--- src/rtl/im_access_arbiter.sv ---
// rtl/im_access_arbiter.sv - instruction memory arbiter between fetch and debug/loader ports
// Fetch wins ties unless debug has lost DBG_MAX_WAIT consecutive cycles.
module im_access_arbiter #(
    parameter logic [15:0] IM_BASE      = 16'h3000,
    parameter int          DEPTH_LOG2   = 8,
    parameter int          DBG_MAX_WAIT = 4
) (
    input  logic                  clk,
    input  logic                  rstn,
    input  logic                  fetch_req,
    input  logic [15:0]           fetch_addr,
    output logic                  fetch_gnt,
    output logic                  fetch_rvalid,
    output logic [31:0]           fetch_rdata,
    output logic                  fetch_err,
    input  logic                  dbg_req,
    input  logic                  dbg_we,
    input  logic [15:0]           dbg_addr,
    input  logic [31:0]           dbg_wdata,
    output logic                  dbg_gnt,
    output logic                  dbg_rvalid,
    output logic [31:0]           dbg_rdata,
    output logic                  dbg_err,
    output logic [DEPTH_LOG2-1:0] mem_addr,
    output logic                  mem_we,
    output logic [31:0]           mem_wdata,
    input  logic [31:0]           mem_rdata
);

    localparam int              WW       = (DBG_MAX_WAIT < 1) ? 1 : $clog2(DBG_MAX_WAIT + 1);
    localparam logic [WW-1:0]   WAIT_MAX = WW'(DBG_MAX_WAIT);
    localparam logic [1:0]      OWN_NONE  = 2'd0;
    localparam logic [1:0]      OWN_FETCH = 2'd1;
    localparam logic [1:0]      OWN_DBG   = 2'd2;

    logic [WW-1:0]         wait_cnt;
    logic [1:0]            owner;
    logic                  rsp_err;
    logic                  rsp_rd;
    logic [31:0]           fetch_rdata_q;
    logic [31:0]           dbg_rdata_q;
    logic [DEPTH_LOG2-1:0] addr_q;
    logic [31:0]           wdata_q;

    logic                  dbg_win;
    logic [15:0]           acc_addr;
    logic [15:0]           acc_off;
    logic                  acc_ok;
    logic                  acc_hit;

    always_comb begin
        dbg_win   = rstn && dbg_req && (!fetch_req || wait_cnt == WAIT_MAX);
        dbg_gnt   = dbg_win;
        fetch_gnt = rstn && fetch_req && !dbg_win;
        acc_addr  = dbg_win ? dbg_addr : fetch_addr;
        acc_off   = acc_addr - IM_BASE;
        // addr[1:0] == off[1:0] + IM_BASE[1:0] (mod 4), so alignment can be judged from the offset
        acc_ok    = (acc_addr >= IM_BASE)
                 && ((acc_off[1:0] + IM_BASE[1:0]) == 2'b00)
                 && (32'(acc_off[15:2]) < (32'd1 << DEPTH_LOG2));
        acc_hit   = (fetch_gnt || dbg_gnt) && acc_ok;
        mem_we    = dbg_gnt && dbg_we && acc_ok;
        mem_addr  = acc_hit ? acc_off[DEPTH_LOG2+1:2] : addr_q;
        mem_wdata = mem_we ? dbg_wdata : wdata_q;
    end

    always_comb begin
        fetch_rvalid = (owner == OWN_FETCH);
        fetch_err    = fetch_rvalid && rsp_err;
        fetch_rdata  = fetch_rvalid ? (rsp_err ? 32'd0 : mem_rdata) : fetch_rdata_q;
        dbg_rvalid   = (owner == OWN_DBG) && rsp_rd;
        dbg_err      = (owner == OWN_DBG) && rsp_err;
        dbg_rdata    = dbg_rvalid ? (rsp_err ? 32'd0 : mem_rdata) : dbg_rdata_q;
    end

    always_ff @(posedge clk or negedge rstn) begin
        if (!rstn) begin
            wait_cnt      <= '0;
            owner         <= OWN_NONE;
            rsp_err       <= 1'b0;
            rsp_rd        <= 1'b0;
            fetch_rdata_q <= 32'd0;
            dbg_rdata_q   <= 32'd0;
            addr_q        <= '0;
            wdata_q       <= 32'd0;
        end else begin
            if (dbg_req && !dbg_gnt)
                wait_cnt <= (wait_cnt == WAIT_MAX) ? wait_cnt : wait_cnt + 1'b1;
            else
                wait_cnt <= '0;

            // Successful debug writes produce no response at all
            if (fetch_gnt) begin
                owner   <= OWN_FETCH;
                rsp_err <= !acc_ok;
                rsp_rd  <= 1'b1;
            end else if (dbg_gnt && (!dbg_we || !acc_ok)) begin
                owner   <= OWN_DBG;
                rsp_err <= !acc_ok;
                rsp_rd  <= !dbg_we;
            end else begin
                owner   <= OWN_NONE;
                rsp_err <= 1'b0;
                rsp_rd  <= 1'b0;
            end

            if (fetch_rvalid) fetch_rdata_q <= fetch_rdata;
            if (dbg_rvalid)   dbg_rdata_q   <= dbg_rdata;
            if (acc_hit)      addr_q        <= mem_addr;
            if (mem_we)       wdata_q       <= dbg_wdata;
        end
    end

endmodule

--- config.mk ---
export PLATFORM = asap7
export DESIGN_NAME = im_access_arbiter
export DESIGN_NICKNAME = d
export VERILOG_FILES = /design/src/rtl/im_access_arbiter.sv
export SDC_FILE = /design/constraint.sdc
export NUM_CORES = 1
export LEC_CHECK = 0
export BUFFER_PORTS_ARGS = -buffer_cell BUFx2_ASAP7_75t_R
export CAP_MARGIN = 0
export CORE_MARGIN = 2
export CORE_UTILIZATION = 55
export CORNER = TC
export DETAILED_ROUTE_END_ITERATION = 16
export GPL_TIMING_DRIVEN = 0
export PLACE_DENSITY_LB_ADDON = 0.12
export SYNTH_ARGS = -nofsm -noshare
export SYNTH_HDL_FRONTEND = slang
export SYNTH_SLANG_ARGS = --single-unit
--- constraint.sdc ---
# times in ps, capacitances in fF
create_clock -name clk -period 537 [get_ports clk]
set_clock_uncertainty 20 [all_clocks]
set_input_delay 107.4 -clock clk [delete_from_list [all_inputs] [get_ports clk]]
set_output_delay 107.4 -clock clk [all_outputs]
set_load 5 [all_outputs]
Yosys cells after proc, flatten, opt, wreduce, memory -nomap -nowiden:

Index checks and enable logic that the tools add are counted.
Widths: inputs -> output; s select.

* bits in registers: 111
* input port bits: 101
* logic and storage cells: 52

* $add $sub $neg: 2
* $lt $le $gt $ge: 2
* eq/ne operators: 4
* multiplexer cells: 14
* reductions and logical operators: 22

Operators by type and width (count)
* $mux 32: 4
* $ge 16x14->1 const B: 1
* $mux 16: 1
* $sub 16x14->16 const B: 1
* $logic_and 1x1->1: 14
* $lt 14x9->1 const B: 1
* $mux 8: 1
* $mux 3: 2
* $logic_not 1->1: 4
* $mux 1: 4
* $mux 2: 2
* $add 3x1->3 const B: 1
* $eq 3x3->1 const B: 1
* $logic_or 1x1->1: 3
* $eq 2x1->1 const B: 1
* $eq 2x2->1 const B: 1
* $logic_not 2->1: 1
* $ne 2x2->1 const B: 1

Logic depth before layout (Yosys ltp):

Gate-level depths: netlist of the first run.

* word-level depth: 13
* gate-level depth with buffers: 7
* depth with buffers taken out: 6

Least setup slack after synthesis of the first run:

No wires, ideal clock.

* path kind: input -> output
* start point: input port fetch_addr[11]
* end point: output port mem_addr[0]
* arrival: 310.1 ps
* setup slack: 99.5 ps
* stages on the path: 7
* buffers on the path: 2
* cells stage by stage: OR4x1 OR4x1 BUFx3 AOI211x1 AO21x2 BUFx4f OA211x2

* cells in the longest elaborated chain, start to end: 6
* elaborated cells between the ends (all ways): 8
* those cells by class: add/sub: 1; order compare: 2; mux: 2; reduce/logical: 3

Ends and longest elaborated chain
* start, declared: line 11 `input logic [15:0] fetch_addr,`
* $mux 16 (*): line 55 `acc_addr = dbg_win ? dbg_addr : fetch_addr;`
* $sub 16x14->16 / $ge 16x14->1 (equally long branches): line 56, 58
* $lt 14x9->1 / $logic_and 1x1->1 (equally long branches): line 60, 59
* $logic_and 1x1->1 (*): line 60 `&& (32'(acc_off[15:2]) < (32'd1 << DEPTH_LOG2));`
* $logic_and 1x1->1 (*): line 61 `acc_hit = (fetch_gnt || dbg_gnt) && acc_ok;`
* $mux 8 (*): line 63 `mem_addr = acc_hit ? acc_off[DEPTH_LOG2+1:2] : addr_q;`
* end, declared: line 24 `output logic [DEPTH_LOG2-1:0] mem_addr,`

Mark *: on every way between the ends. The rest lies on a longest branch, timed or not.

Worst setup path in the final report of the first run:

* start point: input port rstn
* end point: output port mem_wdata[17]

* cells in the longest elaborated chain, start to end: 9
* elaborated cells between the ends (all ways): 12
* those cells by class: add/sub: 1; order compare: 2; mux: 2; reduce/logical: 7

Ends and longest elaborated chain
* start, declared: line 9 `input logic rstn,`
* $logic_and 1x1->1 (*) (2 in a row): line 52 `dbg_win = rstn && dbg_req && (!fetch_req || wait_cnt == WAIT_MAX);`
* branches (longest 5 deep; another with $sub 16x14->16)
* $logic_and 1x1->1 (*): line 62 `mem_we = dbg_gnt && dbg_we && acc_ok;`
* $mux 32 (*)
* end, declared: line 26 `output logic [31:0] mem_wdata,`

Mark *: on every way between the ends.

==> results of run 1 <==
[state kept, by name, indices dropped and copies added (netlist names)]
signal	count
dbg_rdata_q	32
wdata_q	32
rsp_rd	1
wait_cnt	3
rsp_err	1
fetch_rdata_q	32
addr_q	8
owner	2
[logic make-up (layout without fill, tap and decap cells)]
| group | count (synthesis) | in the layout | synth area share, % |
|---|---|---|---|
| DFF | 111 | 111 | 53.6 |
| xor gates and xnor gates | 1 | 1 | 0.204 |
| buffers and inverters | 124 | 359 | 8.68 |
| other | 1 | 111 | 0.0557 |
| AOI/OAI and AO/OA | 184 | 184 | 22.2 |
| and+or+nand+nor | 135 | 135 | 15.3 |
[critical path, cell delays in order]
cell and delay, ps:
BUFx12f 19, BUFx24 35, AND2x4 32, INVx1 8, OR5x1 52, BUFx6f 27, BUFx6f 24, NAND2x1 13
OA21x2 25, BUFx3 24
[stage by stage]
| stage | power [mW] | worst slack [ps] | std cells | hold slack, ps |
|---|---|---|---|---|
| final | 0.566 | 13.5 | 987 | 6.09 |
| after global routing | 0.586 | 10.3 | 987 | 0.937 |
| after CTS | 0.570 | 2.00 | 987 | 5.07 |
| after detailed placement | 0.456 | -67.1 | 965 | 47.0 |
| after global placement | 0.452 | -180 | 963 | 46.6 |
| after floorplan | 0.388 | 99.5 | 666 | 48.2 |
[layout by cell type (no fill, tap or decap), types with 2 or more instances in the layout]
cell type    instances
AND4x1               2
OR4x1               12
INVx1               84
BUFx4                9
BUFx2              232
AND3x1              66
NOR2x1               4
OR3x1               10
BUFx4f               2
BUFx6f               2
TIEHIx1            111
BUFx3               22
NAND2x1             35
OA211x2             16
DFFASRHQNx1        111
INVx4                2
AO21x1             131
OA21x2              33
BUFx16f              2
OR2x2                2
[layer usage]
layer | wire [um] | vias to the layer above | track usage, %
M5 | 168 | 0 | 4.68
M3 | 935 | 579 | 18.4
M6 | 0 | 0 | 0
M4 | 337 | 141 | 5.74
M7 | 0 | - | 0
M1 | - | 2426 | -
M2 | 648 | 3392 | 19.8
[final timing paths]
path                       cells past startpoint                       endpoint                    start
min in group clk                               2        wait_cnt[2]$_DFFE_PN0P_                  dbg_req
hold / removal                                 1  fetch_rdata_q[19]$_DFFE_PN0P_                     rstn
max in group asynchronous                      2          wdata_q[30]$_DFF_PN0_                     rstn
hold reg to reg                                2           wdata_q[6]$_DFF_PN0_     wdata_q[6]$_DFF_PN0_
setup / recovery                              10                  mem_wdata[17]                     rstn
setup reg to reg                               7          wdata_q[17]$_DFF_PN0_  wait_cnt[0]$_DFFE_PN0P_
[report_power, final]
| group | switching, mW | internal [mW] |
|---|---|---|
| combinational | 0.125 | 0.0864 |
| sequential | 0.00975 | 0.229 |
| clock | 0.0767 | 0.0385 |
[area by class of cell]
type / count / share of cell area, %
multi-input cells: 320 / 28.4
flip-flops and latches: 111 / 40.2
inverters: 85 / 3.56
clock inverters: 3 / 0.237
plain buffers: 39 / 3.01
tie cells: 111 / 4.63
clock buffers: 12 / 1.09
repair buffers: 220 / 16.5
well taps: 86 / 2.39
[repair_timing]
action                                  4_1_cts  5_1_grt
resized for setup                            21        1
hold buffers                                  0        0
endpoints found under the setup margin       42       40
pin swaps                                     2        2
cloned                                        2        0
hold endpoints to repair                      0        0
setup buffers                                 5        1
==> impl_metrics.toml, run 1 <==
[global_route]
grtUsageTotal_pct = 9.81
grt_pass1_wl_mm = 3.15
grt_max_degree = 42
grt_pass1_vias = 6096
grt_overflow = 0

[power]
p_leak_nw = 84.8
peakVddDrop_uv = 2370
p_per_area_nw_per_um2 = 5400

[setup_path]
worstSetupEndpointType = "primary output"
rrSetupSlack_ps = 225
crit_type = "in2out"
start_kind = "primary input"
critPathArrivalTime_ps = 396
crit_required_ps = 410
cp_max_fo = 41

[placement]
place_area_um2 = 102
post-dp-hpwl_mm = 1.67
port_buffers = 211
gp_congestion = 0.593

[logic_synthesis]
ys_ff_latch = 111
synthCells = 556
yosys.area.top_type = "DFFASRHQNx1"
synth-main-ff-cell = "DFFASRHQNx1"
synth.top_cells.by_count = "AO21x1 (131), DFFASRHQNx1 (111), INVx1 (85)"
synth_area_leaders = "DFFASRHQNx1 (54%), AO21x1 (15%), AND3x1 (7.3%), INVx1 (4.7%), OA21x2 (4.3%)"
yosysMostFrequentCell = "AO21x1"
synth_top_area_share_pct = 53.6
syn_area_um2 = 78.6
ys.warnings.count = 1
syn_avg_cell_area_um2 = 0.141
yosysSeqAreaShare_pct = 53.6
synth.distinct_cells = 24
synthArstFlopShare_pct = 100

[timing]
grt_setup_unrepaired = "false"
min_period_ps = 524
totalNegativeSetupSlack_ps = 0
tightest_slew_ps = 79.6
timing.fmax_mhz = 1910
final_hold_viol_count = 0
slew_headroom_pct = 75.1
finalSetupViolCount = 0
fin_crit_sh_pct = 97.5
report.final.slew_viol_count = 0

[final_layout]
stdcell_area_um2 = 105
ff_latch_area_um2 = 42.1
final_nets = 998
diodes = 0
drive_gt1_share_pct = 37.0
syn2layout_area_growth_pct = 33.4
fillers = 714
fin_util_pct = 76.0
multi_input_area_um2 = 29.7

[detailed_routing]
dr_total_vias = 6538
drtPass1Iterations = 4
routed_wl_mm = 2.09
drc = 0
ant_nets = 0
vias_per_cell = 6.62
drtIter0Drc = 172
drt-wirelength-per-cell_um = 2.12

[floorplan]
rows = 43
dieArea_um2 = 254
die_w_um = 16.0
start_util_pct = 57.0
fp.coreArea_um2 = 138
num_io_pins = 212
die_h_um = 16.0

[clock_tree]
cts_max_level = 3
cts_tree = "built"
root_buffer = "BUFx4"
numCtsBuffers = 9
cts_sinks = 111
clock_latency_ps = 66
path_clk_slew_ps = 31
cts_max_path_buffers = 2

[hold_path]
hold_class = "in2async"

[outcome]
outcome = "complete, no violations"

[job]
maxCapViolations = 0
Note: power is estimated with default switching activity, not from simulation.
==> run 2, diff against run 1 <==
CORE_UTILIZATION = 56   (was 55)
SLEW_MARGIN = 15   (was not set)
clock period = 624 ps   (was 537 ps; I/O delays follow)
==> impl_metrics.toml, run 2 (synthesis gave the netlist of run 1 again) <==
[detailed_routing]
drc = 0
drt-wirelength-per-cell_um = 2.11
drtPass1Iterations = 4
routed_wl_mm = 2.07
vias_per_cell = 6.60
dr_total_vias = 6472
drtIter0Drc = 193
ant_nets = 0

[power]
switchingPower_mw = 0.182
power_frac_clock_pct = 21.4
internal_power_mw = 0.309
p_leak_nw = 81.9
swShare_pct = 37.0
p_total_mw = 0.491
peakVddDrop_uv = 2000
p_per_area_nw_per_um2 = 4750
seqPwrFrac_pct = 41.9
pwr-share-comb_pct = 36.7

[clock_tree]
numCtsBuffers = 9
cts_max_path_buffers = 2
post_cts_resized = 0
clock_latency_ps = 67
root_buffer = "BUFx4"
postCtsSetupBuffers = 0
cts_sinks = 111
cts_max_level = 3
cts_hold_buf = 0
cts_tree = "built"
path_clk_slew_ps = 30

[final_layout]
drive_gt1_share_pct = 36.2
multi_input_area_um2 = 29.6
final_nets = 991
stdcell_area_um2 = 103
fin_util_pct = 75.7
final_common_cell = "BUFx2"
fillers = 699
largestRegisters = "dbg_rdata_q: 32 flops, fetch_rdata_q: 32 flops, wdata_q: 32 flops"
diodes = 0
syn2layout_area_growth_pct = 31.7
layout_common_cells = "BUFx2 (244), AO21x1 (131), DFFASRHQNx1 (111), TIEHIx1 (111), INVx1 (85)"
ff_latch_area_um2 = 42.1

[floorplan]
rows = 43
start_util_pct = 57.5
die_w_um = 15.8
fp.coreArea_um2 = 137
die_h_um = 15.8
dieArea_um2 = 251
num_io_pins = 212

[global_route]
grt_pass1_wl_mm = 3.16
grt_overflow = 0
grt_pass1_vias = 6164
grt.m2_usage_pct = 19.2
grt_max_degree = 43
use_m3_pct = 18.7
top_usage_layer = "M2"
grtUsageTotal_pct = 9.82
grtUsagem4_pct = 6.05

[timing]
grt_setup_unrepaired = "false"
slew_headroom_pct = 61.1
timing.fmax_mhz = 1640
fin_ws_ps = 15.7
finalSetupViolCount = 0
final_hold_viol_count = 0
fin_crit_sh_pct = 97.5
tightest_slew_ps = 125
report.final.slew_viol_count = 0
min_period_ps = 608
totalNegativeSetupSlack_ps = 0

[placement]
post-dp-hpwl_mm = 1.68
place_area_um2 = 102
port_buffers = 211
gp_congestion = 0.582
dp_slack_ps = 22.7

[setup_path]
cp_max_fo = 42
cpPeakStageDelay_ps = 50
worstSetupEndpointType = "primary output"
path_cells = "BUFx4 -> BUFx16f -> AND2x2 -> NAND2x1 -> INVx1 -> BUFx3 -> OR4x1 -> OA211x2 -> BUFx2"
start_kind = "primary input"
slowest_stage = "BUFx4"
critPathArrivalTime_ps = 463
crit_type = "in2out"
ff2ff_path_depth = 7
crit_required_ps = 479

[hold_path]
hold_depth = 2
hold_class = "reg2reg"

[outcome]
outcome = "complete, no violations"

[job]
maxCapViolations = 0
run 2: critical path: cells and delay by family:
kind	cells	cell delay (ps)
compound gates	1	39
buf+inv	5	181
simple gates	3	97
run 2: layer usage:
| layer | wire (um) | part of all wire [%] | vias to the layer above |
|---|---|---|---|
| M6 | 0 | 0 | 0 |
| M5 | 173 | 8.4 | 0 |
| M2 | 633 | 31 | 3366 |
| M4 | 331 | 16 | 144 |
| M1 | - | - | 2412 |
| M7 | 0 | 0 | - |
| M3 | 927 | 45 | 550 |
run 2: area by class of cell:
| cell class | count | area share [%] |
|---|---|---|
| Sequential cell | 111 | 40.7 |
| Clock inverter | 2 | 0.183 |
| Timing Repair Buffer | 213 | 15.5 |
| Tie cell | 111 | 4.69 |
| Clock buffer | 13 | 1.30 |
| Buffer | 39 | 3.00 |
| Multi-Input combinational cell | 320 | 28.6 |
| Inverter | 85 | 3.59 |
| Tap cell | 86 | 2.42 |
run 2: path summary, 6_finish.rpt:
check	from	end	slack [ps]
worst max-delay path	rstn	mem_addr[4]	16
worst min-delay path	wdata_q[9]$_DFF_PN0_	wdata_q[9]$_DFF_PN0_	46
worst max register to register	wait_cnt[0]$_DFFE_PN0P_	wdata_q[23]$_DFF_PN0_	306
worst min register to register	wdata_q[9]$_DFF_PN0_	wdata_q[9]$_DFF_PN0_	46
max in group asynchronous	rstn	addr_q[1]$_DFFE_PN0P_	449
min in group asynchronous	rstn	fetch_rdata_q[19]$_DFFE_PN0P_	48
run 2: through the flow:
step | cells | hold slack, ps
floorplan | 666 | 48.2
global placement | 963 | 46.7
detailed placement | 965 | 47.4
CTS | 980 | 45.9
global route | 980 | 45.0
finish | 980 | 45.8
run 2: power groups by stage:
stage	Sequential (mW)	Clock [mW]	Combinational [mW]
4_1_cts	0.206	0.106	0.181
3_3_place_gp	0.211	0	0.177
2_1_floorplan	0.210	0	0.124
3_5_place_dp	0.211	0	0.181
6_report	0.206	0.105	0.181
5_1_grt	0.207	0.111	0.188
==> run 3, diff against run 2 <==
CORE_UTILIZATION = 57   (was 56)
CTS_BUF_LIST = BUFx4_ASAP7_75t_R   (was not set)
HOLD_SLACK_MARGIN = 12.0   (was not set)
==> impl_metrics.toml, run 3 (synthesis gave the netlist of run 1 again) <==
[final_layout]
final_cells = 978
drive_gt1_share_pct = 36.2
largestRegisters = "dbg_rdata_q: 32 flops, fetch_rdata_q: 32 flops, wdata_q: 32 flops"
diodes = 0
layout_common_cells = "BUFx2 (241), AO21x1 (131), DFFASRHQNx1 (111), TIEHIx1 (111), INVx1 (85)"
final_nets = 991
final_common_cell = "BUFx2"
syn2layout_area_growth_pct = 31.5

[setup_path]
critPathArrivalTime_ps = 473
crit_type = "in2out"
reg2reg_from = "wait_cnt[0]$_DFFE_PN0P_"
rrSetupSlack_ps = 308
worstSetupEndpointType = "primary output"
ff2ff_path_depth = 7
critPathLaunch = "rstn"
worstReg2RegEnd = "wdata_q[22]$_DFF_PN0_"
endpoint = "mem_addr[4]"
start_kind = "primary input"
crit_required_ps = 479
cp_max_fo = 52

[clock_tree]
cts_tree = "built"
post_cts_resized = 0
postCtsSetupBuffers = 0
clock_latency_ps = 67
root_buffer = "BUFx4"
path_clk_slew_ps = 32
cts_hold_buf = 0
cts_max_path_buffers = 2
cts_sinks = 111
cts_max_level = 3
numCtsBuffers = 9

[floorplan]
die_w_um = 15.7
num_io_pins = 212
start_util_pct = 59.4
dieArea_um2 = 248
rows = 42
die_h_um = 15.7
fp.coreArea_um2 = 132

[detailed_routing]
drtIter0Drc = 129
dr_total_vias = 6497
drtPass1Iterations = 4
drc = 0
drt-wirelength-per-cell_um = 2.12
ant_nets = 0
vias_per_cell = 6.64
routed_wl_mm = 2.07

[global_route]
grt_max_degree = 53
grt_pass1_wl_mm = 3.14
grtUsageTotal_pct = 9.90
grt_overflow = 0
grt_pass1_vias = 6139

[timing]
final_hold_viol_count = 0
grt_setup_unrepaired = "false"
min_period_ps = 617
timing.fmax_mhz = 1620
worst_hold_slack_ps = 38.1
report.final.slew_viol_count = 0
slew_headroom_pct = 74.0
fin_crit_sh_pct = 99.0
finalSetupViolCount = 0
tightest_slew_ps = 83.3

[placement]
post-dp-hpwl_mm = 1.68
port_buffers = 211
placed_cells = 963
gp_congestion = 0.580

[power]
p_leak_nw = 81.8
p_total_mw = 0.483
p_per_area_nw_per_um2 = 4680
peakVddDrop_uv = 2090

[job]
maxCapViolations = 0

[hold_path]
hold_class = "in2async"

[outcome]
outcome = "complete, no violations"
[run 3: area by class of cell]
type	count	area [um^2]
sequential	111	42.1
multi-input combinational	320	29.6
inverter	85	3.72
clock buffer	10	1.02
tap	84	2.45
timing repair buffer	213	16.2
fill	696	28.9
tie	111	4.86
buffer	39	3.11
clock inverter	5	0.335
[run 3: stage by stage]
| stage | area (um^2) | setup slack [ps] | TNS [ps] | util, % |
|---|---|---|---|---|
| detailed placement | 102 | 31.3 | 0 | 77.1 |
| CTS | 103 | 27.3 | 0 | 78.1 |
| global route | 103 | 6.58 | 0 | 78.1 |
| floorplan | 83.4 | 152 | 0 | - |
| global placement | 101 | -124 | -4622 | 76.5 |
| finish | 103 | 6.54 | 0 | 78.1 |
[run 3: how the worst min path moves through the flow]
stage                               endpoint  cells after the start
6_report       fetch_rdata_q[18]$_DFFE_PN0P_                      1
5_1_grt        fetch_rdata_q[18]$_DFFE_PN0P_                      1
4_1_cts        fetch_rdata_q[19]$_DFFE_PN0P_                      1
3_5_place_dp           wdata_q[12]$_DFF_PN0_                      2
3_3_place_gp           wdata_q[17]$_DFF_PN0_                      2
2_1_floorplan     dbg_rdata_q[0]$_DFFE_PN0P_                      2
[run 3: routing by layer]
layer | global-route usage [%] | vias up | wire length (um) | part of all wire, %
M6 | 0 | 0 | 0 | 0
M4 | 6.24 | 135 | 343 | 17
M1 | - | 2412 | - | -
M3 | 19.0 | 585 | 928 | 45
M5 | 4.26 | 4 | 153 | 7.4
M7 | 0 | - | 0 | 0
M2 | 19.5 | 3361 | 644 | 31
[run 3: worst max-delay path, cell delays in order]
cell and delay, ps:
BUFx4 41, BUFx24 44, AND2x2 44, NAND2x1 22, INVx1 23, BUFx3 32
OR4x1 41, OA211x2 40, BUFx2 29
[run 3: power breakdown]
part	total (mW)	internal [mW]	switching [mW]
registers	0.206	0.197	0.00853
clock network	0.0966	0.0317	0.0649
logic	0.181	0.0730	0.108
total	0.483	0.302	0.181
